[src/rtl/tc_pkg.sv]
// Shared types and defaults for the tensor-core A-operand sequencer.
package tc_pkg;

  localparam int unsigned NumTileDef   = 16;
  localparam int unsigned DwDataDef    = 16;
  localparam int unsigned TagPipeDepth = 2;

  typedef enum logic [1:0] {
    StIdle,
    StRun,
    StDrain,
    StDone
  } state_e;

  typedef struct packed {
    logic valid;
    logic first;
    logic last;
  } tag_t;

endpackage

[src/rtl/tc_tag_pipe.sv]
// Fixed-latency shift register carrying per-beat tags alongside the A data.
module tc_tag_pipe
  import tc_pkg::*;
#(
  parameter int unsigned Depth = 2
) (
  input  logic clk,
  input  logic reset,
  input  logic clear,
  input  tag_t push_tag,
  output tag_t head_tag,
  output logic pending
);

  tag_t stage_q [Depth];

  always_ff @(posedge clk) begin
    if (reset || clear) begin
      for (int unsigned i = 0; i < Depth; i++) begin
        stage_q[i] <= '0;
      end
    end else begin
      stage_q[0] <= push_tag;
      for (int unsigned i = 1; i < Depth; i++) begin
        stage_q[i] <= stage_q[i-1];
      end
    end
  end

  assign head_tag = stage_q[Depth-1];

  // The head stage leaves on the next edge, so only earlier stages keep the pipe occupied.
  always_comb begin
    pending = 1'b0;
    for (int unsigned i = 0; i + 1 < Depth; i++) begin
      pending = pending | stage_q[i].valid;
    end
  end

endmodule

[src/rtl/tc_a_sched.sv]
// A-operand sequencer: walks a GEMM tile command over the A buffer and tags each beat.
// Optional stall counter port enabled by defining TC_A_SCHED_PERF_EN.
module tc_a_sched
  import tc_pkg::*;
#(
  parameter int unsigned NUM_TILE = NumTileDef,
  parameter int unsigned DW_DATA  = DwDataDef,
  parameter int unsigned N_PE     = 4,
  parameter int unsigned ADDR_W   = 8,
  parameter int unsigned CNT_W    = 8
) (
  input  logic                        clk,
  input  logic                        reset,
  input  logic                        cmd_valid,
  output logic                        cmd_ready,
  input  logic [ADDR_W-1:0]           cmd_base,
  input  logic [CNT_W-1:0]            cmd_ksteps,
  input  logic [CNT_W-1:0]            cmd_mtiles,
  input  logic                        pe_ready,
  output logic                        buf_rd_en,
  output logic [ADDR_W-1:0]           buf_rd_addr,
  input  logic [NUM_TILE*DW_DATA-1:0] buf_rd_data,
  output logic [NUM_TILE*DW_DATA-1:0] dn_in_a,
  output logic                        dn_valid,
  output logic                        acc_clear,
  output logic                        acc_last,
  output logic                        busy,
`ifdef TC_A_SCHED_PERF_EN
  output logic [31:0]                 perf_stall_cycles,
`endif
  output logic                        done
);

  if (N_PE == 0) begin : g_bad_n_pe
    $error("N_PE must be nonzero");
  end

  state_e              state_q, state_d;
  logic [ADDR_W-1:0]   addr_q, addr_d;
  logic [CNT_W-1:0]    k_q, k_d;
  logic [CNT_W-1:0]    m_q, m_d;
  logic [CNT_W-1:0]    ksteps_q, ksteps_d;
  logic [CNT_W-1:0]    mtiles_q, mtiles_d;

  logic accept;
  logic issue;
  logic k_last;
  logic m_last;
  logic pipe_pending;
  tag_t push_tag;
  tag_t head_tag;

  assign cmd_ready = (state_q == StIdle);
  assign busy      = ~cmd_ready;
  assign accept    = cmd_valid & cmd_ready;
  assign issue     = (state_q == StRun) & pe_ready;
  assign k_last    = (k_q == ksteps_q - CNT_W'(1));
  assign m_last    = (m_q == mtiles_q - CNT_W'(1));

  assign buf_rd_en   = issue;
  assign buf_rd_addr = addr_q;
  assign dn_in_a     = buf_rd_data;

  always_comb begin
    state_d  = state_q;
    addr_d   = addr_q;
    k_d      = k_q;
    m_d      = m_q;
    ksteps_d = ksteps_q;
    mtiles_d = mtiles_q;
    done     = 1'b0;
    unique case (state_q)
      StIdle: begin
        if (cmd_valid) begin
          ksteps_d = cmd_ksteps;
          mtiles_d = cmd_mtiles;
          addr_d   = cmd_base;
          k_d      = '0;
          m_d      = '0;
          if (cmd_ksteps == '0 || cmd_mtiles == '0) begin
            state_d = StDrain;
          end else begin
            state_d = StRun;
          end
        end
      end
      StRun: begin
        // Row-major walk: the address simply advances by one per issue.
        if (pe_ready) begin
          addr_d = addr_q + ADDR_W'(1);
          if (k_last) begin
            k_d = '0;
            m_d = m_q + CNT_W'(1);
            if (m_last) begin
              state_d = StDrain;
            end
          end else begin
            k_d = k_q + CNT_W'(1);
          end
        end
      end
      StDrain: begin
        if (!pipe_pending) begin
          state_d = StDone;
        end
      end
      StDone: begin
        done    = 1'b1;
        state_d = StIdle;
      end
      default: state_d = StIdle;
    endcase
  end

  always_ff @(posedge clk) begin
    if (reset) begin
      state_q  <= StIdle;
      addr_q   <= '0;
      k_q      <= '0;
      m_q      <= '0;
      ksteps_q <= '0;
      mtiles_q <= '0;
    end else begin
      state_q  <= state_d;
      addr_q   <= addr_d;
      k_q      <= k_d;
      m_q      <= m_d;
      ksteps_q <= ksteps_d;
      mtiles_q <= mtiles_d;
    end
  end

  always_comb begin
    push_tag       = '0;
    push_tag.valid = issue;
    push_tag.first = issue & (k_q == '0);
    push_tag.last  = issue & k_last;
  end

  tc_tag_pipe #(
    .Depth(TagPipeDepth)
  ) u_tag_pipe (
    .clk      (clk),
    .reset    (reset),
    .clear    (accept),
    .push_tag (push_tag),
    .head_tag (head_tag),
    .pending  (pipe_pending)
  );

  assign dn_valid  = head_tag.valid;
  assign acc_clear = head_tag.first;
  assign acc_last  = head_tag.last;

`ifdef TC_A_SCHED_PERF_EN
  logic [31:0] stall_q;

  always_ff @(posedge clk) begin
    if (reset || accept) begin
      stall_q <= '0;
    end else if (state_q == StRun && !pe_ready && stall_q != '1) begin
      stall_q <= stall_q + 32'd1;
    end
  end

  assign perf_stall_cycles = stall_q;
`endif

endmodule
[config.mk]
export PLATFORM = asap7
export DESIGN_NAME = tc_a_sched
export DESIGN_NICKNAME = d
export VERILOG_FILES = /design/src/rtl/tc_pkg.sv /design/src/rtl/tc_tag_pipe.sv /design/src/rtl/tc_a_sched.sv
export SDC_FILE = /design/constraint.sdc
export NUM_CORES = 1
export LEC_CHECK = 0
export BUFFER_PORTS_ARGS = -buffer_cell BUFx2_ASAP7_75t_R
export CAP_MARGIN = 20
export CELL_PAD_IN_SITES_DETAIL_PLACEMENT = 1
export CELL_PAD_IN_SITES_GLOBAL_PLACEMENT = 1
export CORE_ASPECT_RATIO = 1.2
export CORE_MARGIN = 2
export CORE_UTILIZATION = 25
export CORNER = WC
export CTS_CLUSTER_DIAMETER = 50
export DETAILED_ROUTE_END_ITERATION = 10
export PLACE_DENSITY = 0.84
export SKIP_CTS_REPAIR_TIMING = 1
export SLEW_MARGIN = 20
export SYNTH_ARGS = -nofsm -noshare
export SYNTH_HDL_FRONTEND = slang
export SYNTH_SLANG_ARGS = --single-unit
[constraint.sdc]
# times in ps, capacitances in fF
create_clock -name clk -period 1200 [get_ports clk]
set_clock_uncertainty 20 [all_clocks]
set_input_delay 60 -clock clk [delete_from_list [all_inputs] [get_ports clk]]
set_output_delay 60 -clock clk [all_outputs]
set_load 2 [all_outputs]
==> results of run 1 <==
## stage by stage
stage                     cell area, µm²  hold WS, ps  cells  setup WS (ps)  utilization
final                               49.0         11.0    505            520        0.206
after global routing                49.0         8.73    505            495        0.206
after CTS                           47.9       -0.192    489            513        0.201
after detailed placement            46.9         52.4    481            513        0.197
after global placement              46.9         51.3    481            521        0.197
after floorplan                     61.2         50.7    601            671            -
## registers in the layout, summed over array words and instances (netlist names)
| name | cells |
|---|---|
| u_tag_pipe.stage_q | 6 |
| state_q | 2 |
| ksteps_q | 8 |
| mtiles_q | 8 |
| buf_rd_addr | 8 |
| k_q | 8 |
| m_q | 8 |
## cells in the mapped netlist, drive strengths merged (2+ instances only)
cell | n | area [µm²]
AO22 | 4 | 0.525
XOR2 | 12 | 1.92
AND2 | 10 | 0.933
AOI22 | 2 | 0.292
NOR2 | 15 | 1.31
OR4 | 6 | 0.612
OA21 | 9 | 0.919
OR5 | 4 | 0.467
INV | 36 | 1.59
OR3 | 16 | 1.40
AOI21 | 5 | 0.583
NOR3 | 2 | 0.321
AO21 | 16 | 1.40
BUF | 288 | 21.1
AND5 | 5 | 0.583
AND3 | 19 | 1.68
OAI21 | 12 | 1.40
AOI211 | 3 | 0.525
NAND2 | 28 | 2.45
AO221 | 4 | 0.583
AND4 | 10 | 1.02
OA211 | 22 | 2.57
OR2 | 13 | 1.14
XNOR2 | 10 | 1.60
DFFHQN | 48 | 14.0
## worst paths after layout
kind                              endpoint  slack, ps  cells past startpoint
hold reg to reg   u_tag_pipe.stage_q[0][4]         51                      1
setup / recovery                    k_q[7]        520                      8
hold / removal                      m_q[3]         11                      2
setup reg to reg                    k_q[7]        520                      8
## kinds of logic after synthesis
kind of cell / synth area share
buffers and inverters: 0.371
XOR/XNOR: 0.0577
AND/OR/NAND/NOR: 0.195
flip-flops: 0.229
AO/OA/AOI/OAI: 0.148
## per-layer routing
metal  routed length [µm]  up-vias
M7                    119        -
M6                     42       44
M5                    234      140
M4                    160      387
M3                    461      166
M2                    424     1610
M1                      -     1255
## cell type report
class,count,area (µm²),share of cell area
multi-input combinational,229,24.5,0.500
sequential,48,14.0,0.286
timing repair buffer,60,4.37,0.0892
tap,124,3.62,0.0738
inverter,36,1.59,0.0324
clock buffer,7,0.831,0.0170
clock inverter,1,0.117,0.00238
## power groups by stage
stage / Combinational, mW / Sequential (mW) / Clock (mW)
2_1_floorplan: 0.0621 / 0.0500 / 0
3_3_place_gp: 0.0479 / 0.0520 / 0
3_5_place_dp: 0.0481 / 0.0521 / 0
4_1_cts: 0.0482 / 0.0505 / 0.0234
5_1_grt: 0.0513 / 0.0509 / 0.0243
6_report: 0.0482 / 0.0504 / 0.0231
==> summary.txt, run 1 <==
Power and ir drop
  – Switching Share: 0.343
  – Max VDD drop: a little under 0.6 mV
  – Int Power: ~0.079 mW
  – Total chip power: 0.122 mW
  – Clock share of power: 0.190
  – NetSw: 0.0418 mW
  – Comb pwr share: 0.396
  – Sequential share of power: 0.414
  – Static Leak: around 550 nW
  – Pwr/cell area: approximately 2500 nW/µm²

Global route
  – Vias in the first global route: between 3000 and 4000
  – GRT busiest layer: M2
  – Pin count of the biggest net entering global routing: 32
  – Grt M4 use: 0.0188
  – First-pass GRT wire length: between 2000 and 2500 µm
  – All-layer global routing usage: 0.0423
  – Total grt overflow: 0
  – Grt M3 use: 0.0582
  – M2 usage: 0.0656

Setup path
  – WS Path Type: flip-flop to flip-flop
  – CP Launch Point: state_q[1]
  – Req. time, crit path: between 1000 and 1500 ps
  – CP Capture Type: flip-flop
  – CP cell instances: AND2x4, NAND2x1, BUFx2, AND2x2, OR4x1, OR5x1, XOR2x2, AND3x2
  – Worst flop-to-flop path startpoint: state_q[1]
  – Crit path max fanout: 31
  – Crit path max-delay cell type: DFFHQNx1
  – CP peak stage delay: about 140 ps
  – CP Launch Type: flip-flop
  – Top delay family on crit path: simple AND/OR/NAND/NOR gates
  – Arrival time at the worst endpoint: about 730 ps
  – CP Buf/Inv Count: 1

CTS
  – Num Clock Sinks: 48
  – Root buffer cell: BUFx4
  – Clock transition at path regs: ~42 ps
  – Cts bufs inserted: 5
  – Clock latency on the worst-skew pair: 85 ps
  – CTS max path bufs: 2
  – CTS tree: done
  – H-tree depth: 2

Drt
  – Total length of routed wires: between 1000 and 1500 µm
  – Antenna Violating Nets Remaining: 0
  – Drt pass-1 iters: 3
  – Total number of vias: 3602
  – DRT iter0 DRCs: 70
  – Routed WL per cell: 2.85 µm
  – Via density: a little over 7
  – DRC viols: 0

Place
  – DP Wirelength: approximately 1200 µm
  – PortBufs: 42
  – GPL Wtd Cong: between 0.5 and 0.6

Run
  – Max_cap viols: 0

STA
  – RSZ-0062 raised after global routing: false
  – Fmax: between 1000 and 1500 MHz
  – Max-slew violation total from the final report: 0
  – Setup TNS: 0 ps
  – Hold Violations, Final: 0
  – Final Setup Violations: 0
  – Fin crit period: about 700 ps
  – Rel. slew slack: 0.352
  – Tcrit/Tclk final: 0.567
  – Least-Margin Pin Slew: between 200 and 250 ps

Floorplan
  – Core Region: approximately 240 µm²
  – Starting Density: 0.257
  – Die Width: 18.3 µm
  – # rows: between 60 and 70
  – Io pins: between 500 and 600
  – Die height: around 21 µm
  – Die ar.: 386 µm²

Min path
  – Worst hold start: reset
  – Worst min path class: input pin to flip-flop

Finish
  – Commonest non-fill, non-tap cell in the layout: BUFx2
  – Final nets: around 660
  – Layout cell share with drive strength beyond 1: 0.386
  – Layout overhead on the synthesized area: -19.9%
  – Antenna diodes: 0
  – FILL cells: 1133
  – Commonest non-fill, non-tap cells in the layout: 60 x BUFx2, 48 x DFFHQNx1, 35 x INVx1, 28 x NAND2x1, 22 x OA211x2

Synth
  – #FFs+latches synth: 48
  – Seq/Total Area, Yosys: 0.229
  – Prevailing post-synth register cell: DFFHQNx1
  – Post-Syn Area: ~61 µm²
  – Synth Area per Inst: slightly above 0.1 µm²
  – Async set-reset flop share out of synthesis: 0
  – YS warnings: 1
  – Syn_nets: ~900
  – Post-synth cell types: 32
  – Syn Inst Count: approximately 600

Status
  – Status: completed
Note: power is estimated with default switching activity, not from simulation.
==> inputs of run 2 (changes only) <==
--- a/config.mk
+++ b/config.mk
@@ -11,11 +11,11 @@
 export CELL_PAD_IN_SITES_GLOBAL_PLACEMENT = 1
 export CORE_ASPECT_RATIO = 1.2
 export CORE_MARGIN = 2
-export CORE_UTILIZATION = 25
+export CORE_UTILIZATION = 21
 export CORNER = WC
 export CTS_CLUSTER_DIAMETER = 50
 export DETAILED_ROUTE_END_ITERATION = 10
-export PLACE_DENSITY = 0.84
+export PLACE_DENSITY = 0.75
 export SKIP_CTS_REPAIR_TIMING = 1
 export SLEW_MARGIN = 20
 export SYNTH_ARGS = -nofsm -noshare
==> constraint.sdc (replaced) <==
# times in ps, capacitances in fF
create_clock -name clk -period 540 [get_ports clk]
set_clock_uncertainty 20 [all_clocks]
set_input_delay 27 -clock clk [delete_from_list [all_inputs] [get_ports clk]]
set_output_delay 27 -clock clk [all_outputs]
set_load 2 [all_outputs]
==> run 2 against run 1 <==
  * Clock power rose by 130%
  * Sequential power rose by 120%
  * Hold slack got worse by 11 ps
  * Fmax rose by 32%
  * Clock-buffer cell count did not move
  * Largest power group is now combinational cells
==> summary.txt, run 2 (same netlist as run 1, synthesis figures left out) <==
Setup path
  – RR Endpoint: k_q[7]
  – Req. time, crit path: 587 ps (-662 ps)
  – Worst flop-to-flop path startpoint: state_q[1]
  – WS Path Type: flip-flop to flip-flop
  – CP Capture Type: flip-flop
  – R2R depth: 7 (-1)
  – CP Launch Type: flip-flop
  – Crit path max fanout: 5 (-84%)
  – Arrival time at the worst endpoint: 561 ps (-168 ps)
  – R2r setup slk: 26 ps (-494 ps)

Finish
  – FILL cells: 1362 (+20%)
  – Commonest non-fill, non-tap cells in the layout: 93 x BUFx2, 48 x DFFHQNx1, 35 x INVx1, 27 x NAND2x1, 22 x OA211x2
  – Final nets: 698 (+5.1%)
  – Antenna diodes: 0 (unchanged)
  – Non-Filler Instances: 551 (+9.1%)
  – Final Core Density: 0.183 (-0.0235)
  – Layout overhead on the synthesized area: -15.0%
  – Layout cell share with drive strength beyond 1: 0.439 (+0.0527)
  – Commonest non-fill, non-tap cell in the layout: BUFx2

Drt
  – Antenna Violating Nets Remaining: 0 (unchanged)
  – DRT M2 WL: 460 µm (+8.5%)
  – DRT iter0 DRCs: 90 (+29%)
  – Highest Signal Layer: M7
  – Total number of vias: 3760 (+4.4%)
  – Total length of routed wires: 1450 µm (+0.35%)
  – M4 WL: 145 µm (-9.4%)
  – WL M3: 507 µm (+10%)
  – Routed WL per cell: 2.62 µm (-8.0%)
  – DRC viols: 0 (unchanged)
  – Via density: 6.82 (-4.3%)
  – Drt pass-1 iters: 2 (-1)

Place
  – Placed cells: 504 (+4.8%)
  – DP Wirelength: 1140 µm (-4.7%)
  – GPL Wtd Cong: 0.527 (+3.6%)
  – PortBufs: 42 (unchanged)

Global route
  – Total grt overflow: 0 (unchanged)
  – All-layer global routing usage: 0.0365 (-0.00585)
  – First-pass GRT wire length: 1970 µm (-2.6%)
  – Vias in the first global route: 3376 (-4.3%)
  – Pin count of the biggest net entering global routing: 34 (+6.3%)

Power and ir drop
  – Static Leak: 590 nW (+7.0%)
  – Pwr/cell area: 5340 nW/µm² (+120%)
  – Max VDD drop: 1.15 mV (+99%)

CTS
  – Clock latency on the worst-skew pair: 88 ps (+3 ps)
  – CTS max path bufs: 2 (unchanged)
  – CTS tree: done
  – Clock transition at path regs: 47 ps (+4 ps)
  – Cts bufs inserted: 5 (unchanged)
  – Num Clock Sinks: 48 (unchanged)
  – H-tree depth: 2 (unchanged)
  – Root buffer cell: BUFx4

Min path
  – Worst hold start: reset
  – Worst Hold Endpoint: m_q[3]
  – Worst Hold Depth: 3 (+1)
  – Worst min path class: input pin to flip-flop

STA
  – Max-slew violation total from the final report: 0 (unchanged)
  – RSZ-0062 raised after global routing: false
  – Fmax: 1950 MHz (+32%)
  – Rel. slew slack: 0.287 (-0.0656)
  – Setup TNS: 0 ps (unchanged)
  – Hold Violations, Final: 0 (unchanged)
  – Final Setup Violations: 0 (unchanged)
  – Worst-case hold slack: 0.383 ps (-10.6 ps)
  – Least-Margin Pin Slew: 228 ps (+21.0 ps)
  – Fin crit period: 514 ps (-166 ps)
  – Tcrit/Tclk final: 0.951 (+0.385)

Floorplan
  – Io pins: 555 (unchanged)
  – Die Width: 19.6 µm (+7.1%)
  – Starting Density: 0.215 (-0.0423)
  – Die ar.: 444 µm² (+15%)
  – Core Region: 285 µm² (+20%)
  – # rows: 68 (+9.7%)
  – Die height: 22.7 µm (+7.4%)

Run
  – Max_cap viols: 0 (unchanged)

Status
  – Status: completed
[run 2: layer usage]
layer  global-route usage  vias to the layer above
M1                      -                     1323
M2                 0.0635                     1714
M4                 0.0123                      378
M5                 0.0419                      124
M3                 0.0530                      195
M7                 0.0144                        -
M6                0.00836                       26
[run 2: layout make-up]
class	instances	area, µm²	share of cell area
Multi-Input combinational cell	229	24.6	0.472
Sequential cell	48	14.0	0.269
Timing Repair Buffer	94	6.93	0.133
Tap cell	136	3.97	0.0763
Inverter	36	1.59	0.0306
Clock buffer	7	0.831	0.0160
Clock inverter	1	0.117	0.00224
[run 2: power breakdown]
| part | switching, mW | leakage (nW) | internal, mW | total [mW] |
|---|---|---|---|---|
| sequential | 0.0118 | 128 | 0.0985 | 0.110 |
| clock | 0.0291 | 16.5 | 0.0230 | 0.0522 |
| combinational | 0.0554 | 446 | 0.0593 | 0.115 |
| total | 0.0964 | 590 | 0.181 | 0.278 |
[run 2: critical path: stages, from the launching register on]
cell	delay (ps)
DFFHQNx1	102
INVx2	19
OR3x1	46
AND2x2	36
OR4x1	80
OR5x1	90
XOR2x2	57
AND3x2	40
[run 2: stage by stage]
step | setup slack, ps | cell area, µm² | power, mW
2_1_floorplan | 10.8 | 61.2 | 0.248
3_3_place_gp | 16.6 | 48.1 | 0.226
3_5_place_dp | 6.98 | 48.1 | 0.226
4_1_cts | 5.87 | 49.1 | 0.277
5_1_grt | 11.0 | 52.0 | 0.290
6_report | 26.4 | 52.0 | 0.278
[run 2: worst max path at each step]
| stage | depth (start not counted) | slack [ps] | from | to |
|---|---|---|---|---|
| after global routing | 7 | 11 | ksteps_q[2] | m_q[5] |
| after CTS | 7 | 6 | ksteps_q[2] | m_q[2] |
| final | 7 | 26 | state_q[1] | k_q[7] |
| after global placement | 7 | 17 | ksteps_q[2] | m_q[2] |
| after detailed placement | 7 | 7 | ksteps_q[2] | m_q[2] |
| after floorplan | 8 | 11 | state_q[1] | k_q[7] |
==> inputs of run 3 (changes only) <==
--- a/config.mk
+++ b/config.mk
@@ -7,15 +7,12 @@
 export LEC_CHECK = 0
 export BUFFER_PORTS_ARGS = -buffer_cell BUFx2_ASAP7_75t_R
 export CAP_MARGIN = 20
-export CELL_PAD_IN_SITES_DETAIL_PLACEMENT = 1
-export CELL_PAD_IN_SITES_GLOBAL_PLACEMENT = 1
-export CORE_ASPECT_RATIO = 1.2
-export CORE_MARGIN = 2
-export CORE_UTILIZATION = 21
+export CORE_AREA = 2 2 17 17.2
 export CORNER = WC
 export CTS_CLUSTER_DIAMETER = 50
 export DETAILED_ROUTE_END_ITERATION = 10
-export PLACE_DENSITY = 0.75
+export DIE_AREA = 0 0 19 19.2
+export PLACE_DENSITY = 0.64
 export SKIP_CTS_REPAIR_TIMING = 1
 export SLEW_MARGIN = 20
 export SYNTH_ARGS = -nofsm -noshare
==> run 3 against run 2 <==
  * Non-clock buffer count up 2
  * Design area down 0.81%
  * Clock-buffer cell count down 1
  * Via count up 1.3%
  * Combinational power about the same
  * Fmax up 0.55%
  * Critical endpoint is now m_q[5]
==> summary.txt, run 3 (same netlist as run 1, synthesis figures left out) <==
Global route
  – First-pass GRT wire length: 1930 µm (-2.0%)
  – Total grt overflow: 0 (unchanged)
  – Vias in the first global route: 3320 (-1.7%)
  – All-layer global routing usage: 0.0433 (+0.00688)
  – Pin count of the biggest net entering global routing: 30 (-12%)

STA
  – Fmax: 1960 MHz (+0.55%)
  – Max-slew violation total from the final report: 0 (unchanged)
  – Worst setup margin: 29.2 ps (+2.82 ps)
  – Rel. slew slack: 0.419 (+0.133)
  – Tcrit/Tclk final: 0.946 (-0.00522)
  – Final Setup Violations: 0 (unchanged)
  – Worst-case hold slack: 0.594 ps (+0.211 ps)
  – Fin crit period: 511 ps (-2.82 ps)
  – Least-Margin Pin Slew: 186 ps (-42.5 ps)
  – RSZ-0062 raised after global routing: false
  – Hold Violations, Final: 0 (unchanged)

Place
  – Placed cells: 477 (-5.4%)
  – DP Wirelength: 1110 µm (-3.1%)
  – DP Area: 47.2 µm² (-1.8%)
  – Post-Place Setup Slack: 3.59 ps (-3.39 ps)
  – PortBufs: 42 (unchanged)
  – GPL Wtd Cong: 0.544 (+3.1%)

Floorplan
  – Die ar.: 365 µm² (-18%)
  – Die height: 19.2 µm (-15%)
  – Starting Density: 0.276 (+0.0614)
  – Core Region: 221 µm² (-22%)
  – Die Width: 19 µm (-3.0%)
  – # rows: 55 (-19%)
  – Io pins: 555 (unchanged)

Drt
  – DRT iter0 DRCs: 59 (-34%)
  – DRC viols: 0 (unchanged)
  – Drt pass-1 iters: 4 (+2)
  – Antenna Violating Nets Remaining: 0 (unchanged)
  – Total length of routed wires: 1430 µm (-1.3%)
  – Via density: 7.23 (+5.9%)
  – Total number of vias: 3809 (+1.3%)
  – Routed WL per cell: 2.71 µm (+3.2%)

CTS
  – Clock latency on the worst-skew pair: 89 ps (about the same)
  – Root buffer cell: BUFx4
  – H-tree depth: 2 (unchanged)
  – Clock transition at path regs: 47 ps (about the same)
  – CTS tree: done
  – Num Clock Sinks: 48 (unchanged)
  – Cts bufs inserted: 5 (unchanged)
  – CTS max path bufs: 2 (unchanged)

Run
  – Max_cap viols: 0 (unchanged)

Setup path
  – CP Launch Type: flip-flop
  – CP peak stage delay: 108 ps (+6 ps)
  – Arrival time at the worst endpoint: 563 ps (+2 ps)
  – CP cell instances: AND5x1, XNOR2x2, AND3x1, OAI21x1, OR3x1, OR5x1, OAI21x1
  – Top delay family on crit path: simple AND/OR/NAND/NOR gates
  – CP Buf/Inv Count: 0 (-1)
  – CP Launch Point: ksteps_q[2]
  – Worst flop-to-flop path startpoint: ksteps_q[2]
  – Req. time, crit path: 592 ps (+5 ps)
  – Most frequent CP cell: OAI21x1
  – Crit path max fanout: 5 (unchanged)
  – CP Capture Type: flip-flop
  – Crit path max-delay cell type: DFFHQNx1
  – WS Path Type: flip-flop to flip-flop

Power and ir drop
  – Static Leak: 597 nW (+1.1%)
  – Max VDD drop: 1.65 mV (+44%)
  – Pwr/cell area: 5520 nW/µm² (+3.3%)
  – Total chip power: 0.285 mW (+2.5%)

Finish
  – Design Area, Final: 51.6 µm² (-0.81%)
  – Final nets: 700 (+0.29%)
  – Non-Filler Instances: 527 (-4.4%)
  – Layout overhead on the synthesized area: -15.7%
  – Antenna diodes: 0 (unchanged)
  – Layout cell share with drive strength beyond 1: 0.441 (+0.00269)
  – Commonest non-fill, non-tap cell in the layout: BUFx2
  – Commonest non-fill, non-tap cells in the layout: 95 x BUFx2, 48 x DFFHQNx1, 35 x INVx1, 27 x NAND2x1, 22 x OA211x2
  – FILL cells: 989 (-27%)

Min path
  – Worst hold start: reset
  – Worst min path class: input pin to flip-flop

Status
  – Status: completed
## run 3: final timing paths
check                           slack (ps)                       end  depth (start not counted)
worst max register to register          29                    m_q[5]                          7
worst min register to register          51  u_tag_pipe.stage_q[0][3]                          1
worst min-delay path                   0.6            buf_rd_addr[1]                          3
worst max-delay path                    29                    m_q[5]                          7
## run 3: routing by layer
metal  share of wire  track usage  routed length, µm
M2              0.31       0.0759                440
M3              0.30       0.0557                427
M4              0.13       0.0224                180
M5              0.16       0.0388                232
M6             0.082       0.0383                117
M7             0.020      0.00808                 29
## run 3: where the power goes
part / leakage [nW] / internal (mW) / switching (mW) / total (mW)
sequential: 128 / 0.0985 / 0.0116 / 0.110
clock: 21.3 / 0.0295 / 0.0308 / 0.0603
combinational: 448 / 0.0591 / 0.0545 / 0.114
total: 597 / 0.187 / 0.0970 / 0.285
## run 3: stage by stage
stage | setup TNS, ps | util
2_1_floorplan | 0 | -
3_3_place_gp | 0 | 0.213
3_5_place_dp | 0 | 0.213
4_1_cts | -1.58 | 0.219
5_1_grt | 0 | 0.233
6_report | 0 | 0.233
## run 3: cell type report
| type | count | area, µm² | area share |
|---|---|---|---|
| Tap cell | 110 | 3.21 | 0.0622 |
| Timing Repair Buffer | 96 | 7.01 | 0.136 |
| Sequential cell | 48 | 14.0 | 0.271 |
| Clock buffer | 6 | 0.948 | 0.0184 |
| Inverter | 36 | 1.59 | 0.0308 |
| Multi-Input combinational cell | 229 | 24.6 | 0.477 |
| Clock inverter | 2 | 0.190 | 0.00368 |
## run 3: worst reg2reg max path, stage by stage, from the launching register on
cell      delay [ps]
DFFHQNx1         108
AND5x1            81
XNOR2x2           43
AND3x1            41
OAI21x1           34
OR3x1             70
OR5x1             84
OAI21x1           15
